===== src/rtl/fx3_out_path.sv =====
// FX3 slave-FIFO out path: drains one PPFIFO read block into FX3 DMA buffers,
// one buffer per controller grant, committing short final bursts with pkt_end.
module fx3_out_path #(
    parameter int DMA_BUF_WORDS = 512,
    parameter int SIZE_WIDTH    = 24
) (
    input  logic                  clk,
    input  logic                  rst,
    output logic                  o_out_path_ready,
    input  logic                  i_out_path_enable,
    output logic                  o_out_path_busy,
    output logic                  o_out_path_finished,
    input  logic                  i_out_dma_buf_ready,
    output logic                  o_out_dma_buf_finished,
    input  logic                  i_rd_rdy,
    output logic                  o_rd_act,
    input  logic [SIZE_WIDTH-1:0] i_rd_size,
    output logic                  o_rd_stb,
    input  logic [31:0]           i_rd_data,
    output logic [31:0]           o_fx3_data,
    output logic                  o_fx3_wr,
    output logic                  o_fx3_pkt_end
);

    localparam logic [2:0] S_IDLE     = 3'd0;
    localparam logic [2:0] S_ACTIVATE = 3'd1;
    localparam logic [2:0] S_WAIT_BUF = 3'd2;
    localparam logic [2:0] S_WRITE    = 3'd3;
    localparam logic [2:0] S_BUF_DONE = 3'd4;
    localparam logic [2:0] S_FINISH   = 3'd5;

    localparam logic [SIZE_WIDTH-1:0] BUF_W = SIZE_WIDTH'(DMA_BUF_WORDS);
    localparam logic [SIZE_WIDTH-1:0] ONE   = SIZE_WIDTH'(1);

    logic [2:0]            r_state;
    logic [SIZE_WIDTH-1:0] r_remain;
    logic [SIZE_WIDTH-1:0] r_burst;
    logic                  r_short;
    logic                  r_rd_act;
    logic                  r_busy;
    logic                  r_finished;
    logic                  r_buf_fin;
    logic [31:0]           r_fx3_data;
    logic                  r_fx3_wr;
    logic                  r_pkt_end;

    logic                  w_stb;
    logic                  w_last;
    logic                  w_abort;

    assign w_stb   = (r_state == S_WRITE) && (r_burst != '0);
    assign w_last  = w_stb && (r_burst == ONE);
    assign w_abort = !i_out_path_enable;

    assign o_out_path_ready = i_rd_rdy && (r_state == S_IDLE)
                              && !i_out_path_enable;
    assign o_rd_stb               = w_stb;
    assign o_rd_act               = r_rd_act;
    assign o_out_path_busy        = r_busy;
    assign o_out_path_finished    = r_finished;
    assign o_out_dma_buf_finished = r_buf_fin;
    assign o_fx3_data             = r_fx3_data;
    assign o_fx3_wr               = r_fx3_wr;
    assign o_fx3_pkt_end          = r_pkt_end;

    always_ff @(posedge clk or negedge rst) begin
        if (!rst) begin
            r_state    <= S_IDLE;
            r_remain   <= '0;
            r_burst    <= '0;
            r_short    <= 1'b0;
            r_rd_act   <= 1'b0;
            r_busy     <= 1'b0;
            r_finished <= 1'b0;
            r_buf_fin  <= 1'b0;
            r_fx3_data <= '0;
            r_fx3_wr   <= 1'b0;
            r_pkt_end  <= 1'b0;
        end else begin
            // A strobed word always lands on FX3, even on an abort edge
            r_buf_fin <= 1'b0;
            r_fx3_wr  <= w_stb;
            r_pkt_end <= w_last && r_short && i_out_path_enable;
            if (w_stb) begin
                r_fx3_data <= i_rd_data;
            end
            case (r_state)
                S_IDLE: begin
                    if (i_out_path_enable && i_rd_rdy) begin
                        r_state  <= S_ACTIVATE;
                        r_rd_act <= 1'b1;
                        r_busy   <= 1'b1;
                        r_remain <= i_rd_size;
                    end
                end
                S_ACTIVATE: begin
                    if (w_abort) begin
                        r_state  <= S_IDLE;
                        r_rd_act <= 1'b0;
                        r_busy   <= 1'b0;
                    end else if (r_remain == '0) begin
                        r_state    <= S_FINISH;
                        r_rd_act   <= 1'b0;
                        r_busy     <= 1'b0;
                        r_finished <= 1'b1;
                    end else begin
                        r_state <= S_WAIT_BUF;
                    end
                end
                S_WAIT_BUF: begin
                    if (w_abort) begin
                        r_state  <= S_IDLE;
                        r_rd_act <= 1'b0;
                        r_busy   <= 1'b0;
                    end else if (i_out_dma_buf_ready) begin
                        r_state <= S_WRITE;
                        r_short <= (r_remain < BUF_W);
                        r_burst <= (r_remain < BUF_W) ? r_remain : BUF_W;
                    end
                end
                S_WRITE: begin
                    if (w_abort) begin
                        r_state  <= S_IDLE;
                        r_rd_act <= 1'b0;
                        r_busy   <= 1'b0;
                    end else if (w_stb) begin
                        r_burst  <= r_burst - ONE;
                        r_remain <= r_remain - ONE;
                        if (w_last) begin
                            r_state   <= S_BUF_DONE;
                            r_buf_fin <= 1'b1;
                        end
                    end else begin
                        r_state   <= S_BUF_DONE;
                        r_buf_fin <= 1'b1;
                    end
                end
                S_BUF_DONE: begin
                    // Grant must drop before the next buffer may start
                    if (w_abort) begin
                        r_state  <= S_IDLE;
                        r_rd_act <= 1'b0;
                        r_busy   <= 1'b0;
                    end else if (!i_out_dma_buf_ready) begin
                        if (r_remain == '0) begin
                            r_state    <= S_FINISH;
                            r_rd_act   <= 1'b0;
                            r_busy     <= 1'b0;
                            r_finished <= 1'b1;
                        end else begin
                            r_state <= S_WAIT_BUF;
                        end
                    end
                end
                S_FINISH: begin
                    if (w_abort) begin
                        r_state    <= S_IDLE;
                        r_finished <= 1'b0;
                    end
                end
                default: begin
                    r_state  <= S_IDLE;
                    r_rd_act <= 1'b0;
                    r_busy   <= 1'b0;
                end
            endcase
        end
    end

endmodule

===== config.mk =====
export PLATFORM = ihp-sg13g2
export DESIGN_NAME = fx3_out_path
export DESIGN_NICKNAME = d
export VERILOG_FILES = /design/src/rtl/fx3_out_path.sv
export SDC_FILE = /design/constraint.sdc
export NUM_CORES = 1
export LEC_CHECK = 0
export BUFFER_PORTS_ARGS = -buffer_cell sg13g2_buf_1
export CAP_MARGIN = 20
export CORE_ASPECT_RATIO = 1.25
export CORE_MARGIN = 22
export CORE_UTILIZATION = 58
export CTS_BUF_LIST = sg13g2_buf_8
export DETAILED_ROUTE_END_ITERATION = 8
export GPL_ROUTABILITY_DRIVEN = 1
export PLACE_DENSITY = 0.8
export SYNTH_ARGS = -nofsm -noshare
export SYNTH_HDL_FRONTEND = slang
export SYNTH_SLANG_ARGS = --single-unit

===== constraint.sdc =====
create_clock -name clk -period 1.6 [get_ports clk]
set_clock_uncertainty 0.05 [all_clocks]
set_input_delay 0.08 -clock clk [delete_from_list [all_inputs] [get_ports clk]]
set_output_delay 0.08 -clock clk [all_outputs]
set_load 0.01 [all_outputs]

==> run_results.csv, run 1 <==
group,metric,value,unit
grt,grt_max_degree,17,
logic_synthesis,synth_ff_type,"dfrbpq_1",
worst_setup_path,slowest_stage,"dfrbpq_1",
detailed_routing,via_per_inst,6.77,
power,switching_power,1.56,mW
detailed_routing,first_pass_iters,4,
worst_setup_path,startpoint_type,"flop",
floorplanning,core_area,15700,um^2
placement,dpl_cell_area,9930,um^2
logic_synthesis,syn_inst,541,
clocking,clock_latency,0.23,ns
detailed_routing,routedWlPerCell,28.0,um
logic_synthesis,synthTopCellsByArea,"dfrbpq_1 48%, mux2_1 7.3%, o21ai_1 7.2%",
logic_synthesis,synth_top_area_frac,0.479,
grt,grt-ovfl-total,0,
finish,final.fill_count,689,
logic_synthesis,yosysMostFrequentCell,"dfrbpq_1",
finish,area_delta_synth_final,18.7,%
clocking,clockBufferDepth,2,
finish,n_antenna_cell,0,
detailed_routing,drt-initial-drc-count,388,
floorplanning,row_count,37,
clocking,clock-sinks,90,
logic_synthesis,synthMuxAreaShare,0.0729,
floorplanning,start_util,0.586,
logic_synthesis,syn-num-nets,602,
worst_setup_path,cp_cell_sequence,"nor4_2, nand4_1, o21ai_1, buf_2, inv_8, buf_2, buf_2",
power,swShare,0.230,
timing,setup_violations,0,
grt,antenna_found_initial,0,
worst_setup_path,r2r_start,"r_burst[0]$_DFFE_PN0P_",
logic_synthesis,yosysWarningCount,1,
power,p_per_area,622,nW/um^2
grt,grt_pass1_wl,31.3,mm
worst_setup_path,reg2reg_to,"r_remain[3]$_DFFE_PN0P_",
worst_setup_path,critPathMaxFanout,8,
timing,maxSlewHeadroom,0.834,
timing,setup_tns,0,ns
power,vdd_drop_max,7950,uV
timing,timing.final.crit_share,0.942,
logic_synthesis,synth_commonest_cells,"90 x dfrbpq_1, 73 x o21ai_1, 37 x mux2_1, 34 x nor2_1, 30 x a21oi_1",
clocking,path_clk_slew,0.03,ns
floorplanning,tap_cells,0,
worst_setup_path,crit_top_cell,"buf_2",
timing,fanout_violations,1,
worst_setup_path,cp_slowest_stage_delay,0.22,ns
timing,fmaxAchievable,0.664,GHz
logic_synthesis,synth-xor-area-share,0.00158,
power,p_clk_frac,0.200,
worst_setup_path,cp.required,1.47,ns
power,p_int,5.24,mW
detailed_routing,ant_nets,0,
worst_setup_path,reg2reg_slack,0.09,ns
worst_setup_path,critPathKind,"flop to primary output",
clocking,numCtsBuffers,17,
worst_setup_path,r2r_cells,7,
finish,finalInstanceArea,10900,um^2
detailed_routing,drt-total-wl,20.5,mm
clocking,root_buffer,"buf_8",
clocking,htreeDepth,4,
worst_setup_path,cp-startpoint,"r_burst[14]$_DFFE_PN0P_",
detailed_routing,post-route-drc-count,0,
logic_synthesis,yosysTopAreaCell,"dfrbpq_1",
flow_run,drv_cap,0,
timing,fin_crit,1.51,ns
logic_synthesis,avgSynthCellArea,17.0,um^2
power,power,6.80,mW
power,p_comb_frac,0.193,
logic_synthesis,ys_types,35,
floorplanning,die_w,157,um
finish,fin_nets,790,
logic_synthesis,synthSimpleGateAreaFrac,0.196,
floorplanning,die-area,29000,um^2
placement,gp_congestion,0.593,
logic_synthesis,ys_ff_latch,90,
hold_path,hold_path_class,"input port to flop",
floorplanning,die_h,185,um
grt,grt_pass1_vias,4677,
power,sequentialPowerShare,0.607,
worst_setup_path,critPathBufInv,4,
worst_setup_path,cp.depth,7,
timing,hold_violations,0,
status,violations,"fanout limit",
worst_setup_path,cp-end-kind,"primary output",
detailed_routing,num_vias,4966,
placement,place_hpwl,14.8,mm
logic_synthesis,synth_compound_area_frac,0.164,
status,status,"finished with violations",
logic_synthesis,syn_area,9210,um^2
placement,portBuffers,100,
placement,pre_cts_ws,0.0153,ns
floorplanning,ios,101,
logic_synthesis,ys_seq_area_frac,0.479,
logic_synthesis,synth_comb_area_leader,"simple AND/OR/NAND/NOR gates",
timing,setup_ws,0.0935,ns
power,p_leak,377,nW
grt,grt_use_total,0.0953,
finish,drive_gt1_frac,0.0655,
worst_setup_path,crit_arrival,1.38,ns
worst_setup_path,endpoint,"o_rd_stb",
timing,drv_slew,0,
clocking,cts_tree,"done",
timing,holdWs,0.0311,ns
worst_setup_path,cp_top_family,"simple AND/OR/NAND/NOR gates",
timing,tightest_slew,0.417,ns
## per-layer routing
layer | wire (um) | vias to the layer above | GRT usage
Metal5 | 0 | - | 0
Metal2 | 11200 | 2343 | 0.263
Metal1 | - | 2395 | -
Metal4 | 1190 | 0 | 0.00128
Metal3 | 8110 | 228 | 0.133
## worst register-to-register path, delay by kind of cell, from the launching register on
family                 cells  stage delay [ns]
AOI/OAI and AO/OA          3             0.39
buffers and inverters      2             0.37
and+or+nand+nor            2             0.32
DFF                        1             0.26
## timing repair
| item | 4_1_cts | 5_1_grt |
|---|---|---|
| setup buffers | 1 | 2 |
| resized for setup | 1 | 6 |
| setup endpoints to repair | 1 | 27 |
| hold buffers | 30 | 2 |
| pin swaps | 1 | 3 |
| endpoints found under the hold margin | 30 | 2 |
## how the worst min path moves through the flow
stage | startpoint | end | slack [ns] | cells past startpoint
after global placement | i_rd_data[23] | o_fx3_data[23]$_DFFE_PN0P_ | 0.22 | 2
after floorplan | rst | o_fx3_data[0]$_DFFE_PN0P_ | 0.13 | 0
after global routing | i_rd_size[0] | r_remain[0]$_DFFE_PN0P_ | 0.03 | 3
after CTS | i_rd_data[0] | o_fx3_data[0]$_DFFE_PN0P_ | 0.002 | 2
final | i_rd_size[0] | r_remain[0]$_DFFE_PN0P_ | 0.03 | 3
after detailed placement | i_rd_data[7] | o_fx3_data[7]$_DFFE_PN0P_ | 0.22 | 2
## kinds of logic after synthesis
family / count (synthesis)
flops: 90
buf+inv: 72
simple gates: 189
xor+xnor: 1
compound gates: 152
mux: 37
## final cells by class
type	count	area, um^2	share of cell area
multi-input combinational	379	4020	0.368
inverter	29	171	0.0156
sequential	90	4410	0.403
clock inverter	6	32.7	0.00299
timing repair buffer	212	1890	0.173
clock buffer	17	401	0.0367
## power by group through the flow
| stage | clock network [mW] | logic [mW] | registers (mW) |
|---|---|---|---|
| finish | 1.36 | 1.31 | 4.13 |
| global route | 1.46 | 1.44 | 4.17 |
| CTS | 1.37 | 1.27 | 4.10 |
| detailed placement | 0 | 1.21 | 4.12 |
| global placement | 0 | 1.17 | 4.11 |
| floorplan | 0 | 0.730 | 4.14 |
## state kept, by name (all words and copies together) (netlist names)
name	count
r_burst	24
o_fx3_data	32
o_fx3_wr	1
o_out_dma_buf_finished	1
o_rd_act	1
r_state	3
r_remain	24
o_out_path_busy	1
r_short	1
o_fx3_pkt_end	1
o_out_path_finished	1
## placed cells by master (no fill, tap or decap), drive strengths merged
cell type / synthesis / layout
nand3b: 3 / 3
nor3: 20 / 20
or3: 7 / 7
or2: 6 / 6
a21oi: 30 / 30
or4: 4 / 4
buf: 43 / 197
nor2b: 10 / 10
o21ai: 73 / 73
dlygate4sd3: 0 / 32
mux2: 37 / 37
and4: 2 / 2
a221oi: 2 / 2
inv: 29 / 35
nor2: 35 / 35
xor2: 1 / 1
a21o: 21 / 21
a22oi: 26 / 26
nor4: 18 / 18
dfrbpq: 90 / 90
and2: 8 / 8
nand2b: 12 / 12
and3: 2 / 2
nand3: 20 / 20
nand4: 15 / 15
nand2: 27 / 27
## through the flow
stage,util,std cells
after global routing,0.696,733
after global placement,0.632,675
after floorplan,-,541
after CTS,0.692,729
after detailed placement,0.632,675
final,0.696,733
(Power assumes the default switching activity.)
==> run 2, diff against run 1 <==
CTS_CLUSTER_SIZE = 8   (was default)
GPL_TIMING_DRIVEN = 0   (was default)
==> run_results.csv, run 2 (same netlist as run 1, synthesis figures left out) <==
group,metric,value,unit
status,status,"finished with violations",
status,violations,"fanout limit",
floorplanning,tap_cells,0,
power,p_leak,350,nW
detailed_routing,post-route-drc-count,0,
finish,final_cell_mix,"161 x buf_1, 86 x dfrbpq_1, 73 x o21ai_1",
detailed_routing,num_vias,5289,
flow_run,drv_cap,0,
power,p_per_area,592,nW/um^2
clocking,clock-sinks,90,
detailed_routing,wl_metal3,9.31,mm
finish,final.fill_count,619,
detailed_routing,drt-total-wl,23.4,mm
timing,maxSlewHeadroom,0.802,
clocking,clock_latency,0.23,ns
placement,place_hpwl,16.6,mm
floorplanning,die-area,29000,um^2
floorplanning,start_util,0.586,
timing,fin_crit,1.57,ns
worst_setup_path,crit_top_cell,"buf_1",
worst_setup_path,critPathMaxFanout,5,
worst_setup_path,cp_slowest_stage_delay,0.23,ns
worst_setup_path,reg2reg_to,"r_remain[6]$_DFFE_PN0P_",
grt,grt_use_total,0.109,
worst_setup_path,cp_top_family,"simple AND/OR/NAND/NOR gates",
finish,n_antenna_cell,0,
worst_setup_path,critPathBufInv,5,
timing,setup_tns,0,ns
timing,hold_violations,0,
worst_setup_path,crit_arrival,1.63,ns
worst_setup_path,reg2reg_slack,0.03,ns
timing,setup_violations,0,
placement,portBuffers,100,
hold_path,hold_path_class,"input port to flop",
grt,grt-ovfl-total,0,
hold_path,worstHoldEndpoint,"o_fx3_data[7]$_DFFE_PN0P_",
grt,grt_max_degree,17,
clocking,root_buffer,"buf_8",
timing,tightest_slew,0.496,ns
grt,grt_pass1_wl,35.1,mm
clocking,htreeDepth,4,
grt,grt_pass1_vias,5019,
worst_setup_path,r2r_start,"r_burst[14]$_DFFE_PN0P_",
detailed_routing,ant_nets,0,
floorplanning,row_count,37,
hold_path,hold_depth,2,
worst_setup_path,cp-end-kind,"flop",
clocking,clockBufferDepth,2,
detailed_routing,metal2Wirelength,12.0,mm
worst_setup_path,slowest_stage,"and4_2",
finish,fin_nets,822,
hold_path,hp-start,"i_rd_data[7]",
timing,rsz0062_at_grt,"true",
finish,largest_reg_flops,32,
finish,final_common_cell,"buf_1",
clocking,path_clk_slew,0.04,ns
finish,area_delta_synth_final,28.2,%
floorplanning,ios,101,
grt,antenna_found_initial,0,
placement,gp_congestion,0.576,
floorplanning,die_w,157,um
detailed_routing,metal4_wirelength,2.07,mm
worst_setup_path,cp.required,1.67,ns
detailed_routing,via_per_inst,6.91,
clocking,cts_tree,"done",
timing,holdWs,0.0156,ns
power,vdd_drop_max,7500,uV
worst_setup_path,r2r_cells,10,
detailed_routing,drt-initial-drc-count,495,
worst_setup_path,critPathKind,"flop to flop",
finish,drive_gt1_frac,0.119,
timing,fanout_violations,1,
worst_setup_path,startpoint_type,"flop",
detailed_routing,routedWlPerCell,30.6,um
timing,drv_slew,0,
timing,timing.final.crit_share,0.979,
detailed_routing,first_pass_iters,5,
clocking,numCtsBuffers,17,
floorplanning,die_h,185,um
floorplanning,core_area,15700,um^2
worst_setup_path,cp_cell_sequence,"nor4_2, buf_1, and4_2, a221oi_1, buf_2, buf_8, buf_16, buf_1, and2_1, a21o_1",
timing,fmaxAchievable,0.638,GHz
## run 2: cell count changes in the layout (fill, tap and decap cells not counted), sizes merged
| cell | change |
|---|---|
| buf | +32 |
## run 2: repair_timing
action / CTS / global route
endpoints found under the hold margin: 32 / 0
endpoints found under the setup margin: 82 / 66
pin swaps: 8 / 16
hold buffers: 32 / 0
gates resized for setup: 43 / 26
setup buffers: 12 / 17
## run 2: worst max-delay path by stage
stage                            start                         endpoint  slack (ns)  cells after the start
6_report       r_burst[14]$_DFFE_PN0P_          r_remain[6]$_DFFE_PN0P_        0.03                     10
3_5_place_dp    r_state[1]$_DFFE_PN0P_       o_fx3_data[14]$_DFFE_PN0P_       -0.64                     13
5_1_grt         r_state[1]$_DFFE_PN0P_         r_remain[17]$_DFFE_PN0P_       -0.03                     12
4_1_cts         r_burst[8]$_DFFE_PN0P_                         o_rd_stb       0.009                      9
3_3_place_gp                       rst  o_out_path_finished$_DFFE_PN0P_       -0.88                      1
2_1_floorplan  r_remain[0]$_DFFE_PN0P_         r_remain[15]$_DFFE_PN0P_        0.25                      8
## run 2: final cells by class
class / count / area, um^2 / area share
Multi-Input combinational cell: 379 / 4060 / 0.344
Clock buffer: 17 / 401 / 0.0340
Inverter: 29 / 171 / 0.0145
Sequential cell: 90 / 4420 / 0.374
Clock inverter: 6 / 32.7 / 0.00277
Timing Repair Buffer: 203 / 2070 / 0.175
Buffer: 41 / 653 / 0.0553
## run 2: metrics by stage
stage	utilization	area [um^2]	power, mW	worst slack [ns]	std cells
3_5_place_dp	0.653	10300	5.42	-0.643	686
4_1_cts	0.732	11500	6.86	0.00919	752
3_3_place_gp	0.632	9940	5.34	-0.883	641
5_1_grt	0.751	11800	7.25	-0.0293	765
2_1_floorplan	-	9210	4.87	0.252	541
6_report	0.751	11800	6.98	0.0333	765
## run 2: power by group
part / total, mW / internal [mW] / switching (mW)
clock: 1.36 / 0.785 / 0.579
combinational: 1.48 / 0.726 / 0.756
sequential: 4.14 / 3.84 / 0.296
total: 6.98 / 5.35 / 1.63
## run 2: layer usage
layer | part of all wire | track usage
Metal4 | 0.088 | 0.00670
Metal2 | 0.51 | 0.298
Metal5 | 0.000086 | 0
Metal3 | 0.40 | 0.151
==> run 3, diff against run 2 <==
CORE_UTILIZATION = 60   (was 58)
HOLD_SLACK_MARGIN = 0.06   (was default)
PLACE_DENSITY = 0.83   (was 0.8)
clock period = 2 ns   (was 1.6 ns; I/O delays follow)
==> run_results.csv, run 3 (same netlist as run 1, synthesis figures left out) <==
group,metric,value,unit
status,status,"finished with violations",
status,violations,"fanout limit",
grt,metal2_usage,0.289,
finish,stdcell_count,750,
grt,grt_use_total,0.111,
detailed_routing,wl_metal3,9.58,mm
timing,setup_violations,0,
timing,maxSlewHeadroom,0.784,
timing,fin_crit,1.84,ns
timing,timing.final.crit_share,0.920,
detailed_routing,post-route-drc-count,0,
grt,antenna_found_initial,0,
finish,final_common_cell,"buf_1",
grt,grt-ovfl-total,0,
timing,fmaxAchievable,0.543,GHz
finish,final.fill_count,610,
clocking,cts_tree,"done",
worst_setup_path,startpoint_type,"flop",
clocking,root_buffer,"buf_8",
timing,setup_tns,0,ns
detailed_routing,ant_nets,0,
clocking,clockBufferDepth,2,
detailed_routing,drt-initial-drc-count,450,
clocking,clock-sinks,90,
power,p_leak,320,nW
finish,final_cell_mix,"149 x buf_1, 90 x dfrbpq_1, 73 x o21ai_1",
worst_setup_path,critPathMaxFanout,8,
grt,grt_pass1_wl,35.3,mm
finish,n_antenna_cell,0,
floorplanning,die-area,28300,um^2
floorplanning,core_area,15000,um^2
clocking,numCtsBuffers,17,
flow_run,drv_cap,0,
finish,fin_nets,807,
placement,gp_congestion,0.588,
floorplanning,tap_cells,0,
finish,area_delta_synth_final,23.7,%
timing,fanout_violations,1,
detailed_routing,num_vias,5101,
placement,dpl_cell_area,10300,um^2
detailed_routing,drt-total-wl,22.7,mm
grt,grt_pass1_vias,5035,
timing,tightest_slew,0.541,ns
power,p_per_area,483,nW/um^2
worst_setup_path,crit_arrival,1.89,ns
grt,use_metal3,0.162,
timing,holdWs,0.0779,ns
floorplanning,start_util,0.613,
finish,finalInstanceArea,11400,um^2
hold_path,hold_path_class,"input port to flop",
timing,drv_slew,0,
placement,place_hpwl,16.6,mm
finish,postLayoutCoreUtil,0.758,
grt,use_metal4,0.00694,
power,vdd_drop_max,7420,uV
detailed_routing,first_pass_iters,4,
grt,grt_max_degree,17,
timing,hold_violations,0,
detailed_routing,metal4_wirelength,1.44,mm
floorplanning,die_w,155,um
grt,top_usage_layer,"Metal2",
floorplanning,row_count,36,
placement,place_inst,686,
detailed_routing,via_per_inst,6.80,
worst_setup_path,cp.required,2.05,ns
clocking,clock_latency,0.23,ns
clocking,htreeDepth,4,
timing,rsz0062_at_grt,"false",
floorplanning,ios,101,
placement,portBuffers,100,
floorplanning,die_h,183,um
worst_setup_path,cp-end-kind,"flop",
detailed_routing,metal2Wirelength,11.6,mm
finish,drive_gt1_frac,0.0907,
finish,largest_reg_flops,32,
worst_setup_path,critPathKind,"flop to flop",
detailed_routing,routedWlPerCell,30.3,um
clocking,path_clk_slew,0.03,ns
## run 3: timing repair
action | 4_1_cts | 5_1_grt
hold buffers | 40 | 0
hold endpoints to repair | 40 | 0
setup buffers | 1 | 0
pin swaps | 1 | 0
setup endpoints to repair | 47 | 51
gates resized for setup | 9 | 5
## run 3: metal layers
| metal | part of all wire | vias to the layer above |
|---|---|---|
| Metal1 | - | 2430 |
| Metal2 | 0.51 | 2425 |
| Metal3 | 0.42 | 242 |
| Metal4 | 0.063 | 4 |
| Metal5 | 0.0019 | - |
## run 3: final cells by class
| class | instances | area, um^2 | share of cell area |
|---|---|---|---|
| sequential | 90 | 4410 | 0.387 |
| multi-input combinational | 379 | 4010 | 0.352 |
| timing repair buffer | 186 | 1750 | 0.153 |
| buffer | 43 | 624 | 0.0548 |
| clock buffer | 17 | 401 | 0.0352 |
| inverter | 29 | 171 | 0.0150 |
| clock inverter | 6 | 32.7 | 0.00287 |
## run 3: path summary, 6_finish.rpt
kind,endpoint,startpoint,cells past startpoint,slack [ns]
worst max-delay path,r_remain[5]$_DFFE_PN0P_,r_state[0]$_DFFE_PN0P_,12,0.16
worst min-delay path,r_remain[13]$_DFFE_PN0P_,i_rd_size[13],3,0.08
worst max register to register,r_remain[5]$_DFFE_PN0P_,r_state[0]$_DFFE_PN0P_,12,0.16
worst min register to register,o_fx3_pkt_end$_DFF_PN0_,r_short$_DFFE_PN0P_,2,0.24
max in group asynchronous,o_fx3_data[18]$_DFFE_PN0P_,rst,5,0.96
min in group asynchronous,r_state[0]$_DFFE_PN0P_,rst,2,0.19
## run 3: where the power goes
group          internal [mW]  total (mW)  switching [mW]
combinational          0.529        1.11           0.583
sequential              3.07        3.30           0.224
clock                  0.628        1.09           0.460
total                   4.23        5.50            1.27
## run 3: critical path: stages, from the launching register on
cell      delay [ns]
dfrbpq_1        0.20
buf_4           0.09
buf_1           0.14
inv_1           0.09
nand3_1         0.16
a221oi_1        0.21
buf_2           0.13
buf_4           0.09
buf_2           0.13
buf_8           0.10
buf_2           0.13
o21ai_1         0.09
a22oi_1         0.09
## run 3: metrics by stage
step	power, mW	setup WS (ns)
global route	5.71	0.0283
CTS	5.46	0.0144
floorplan	3.89	0.652
global placement	4.27	-0.486
finish	5.50	0.159
detailed placement	4.34	-0.249
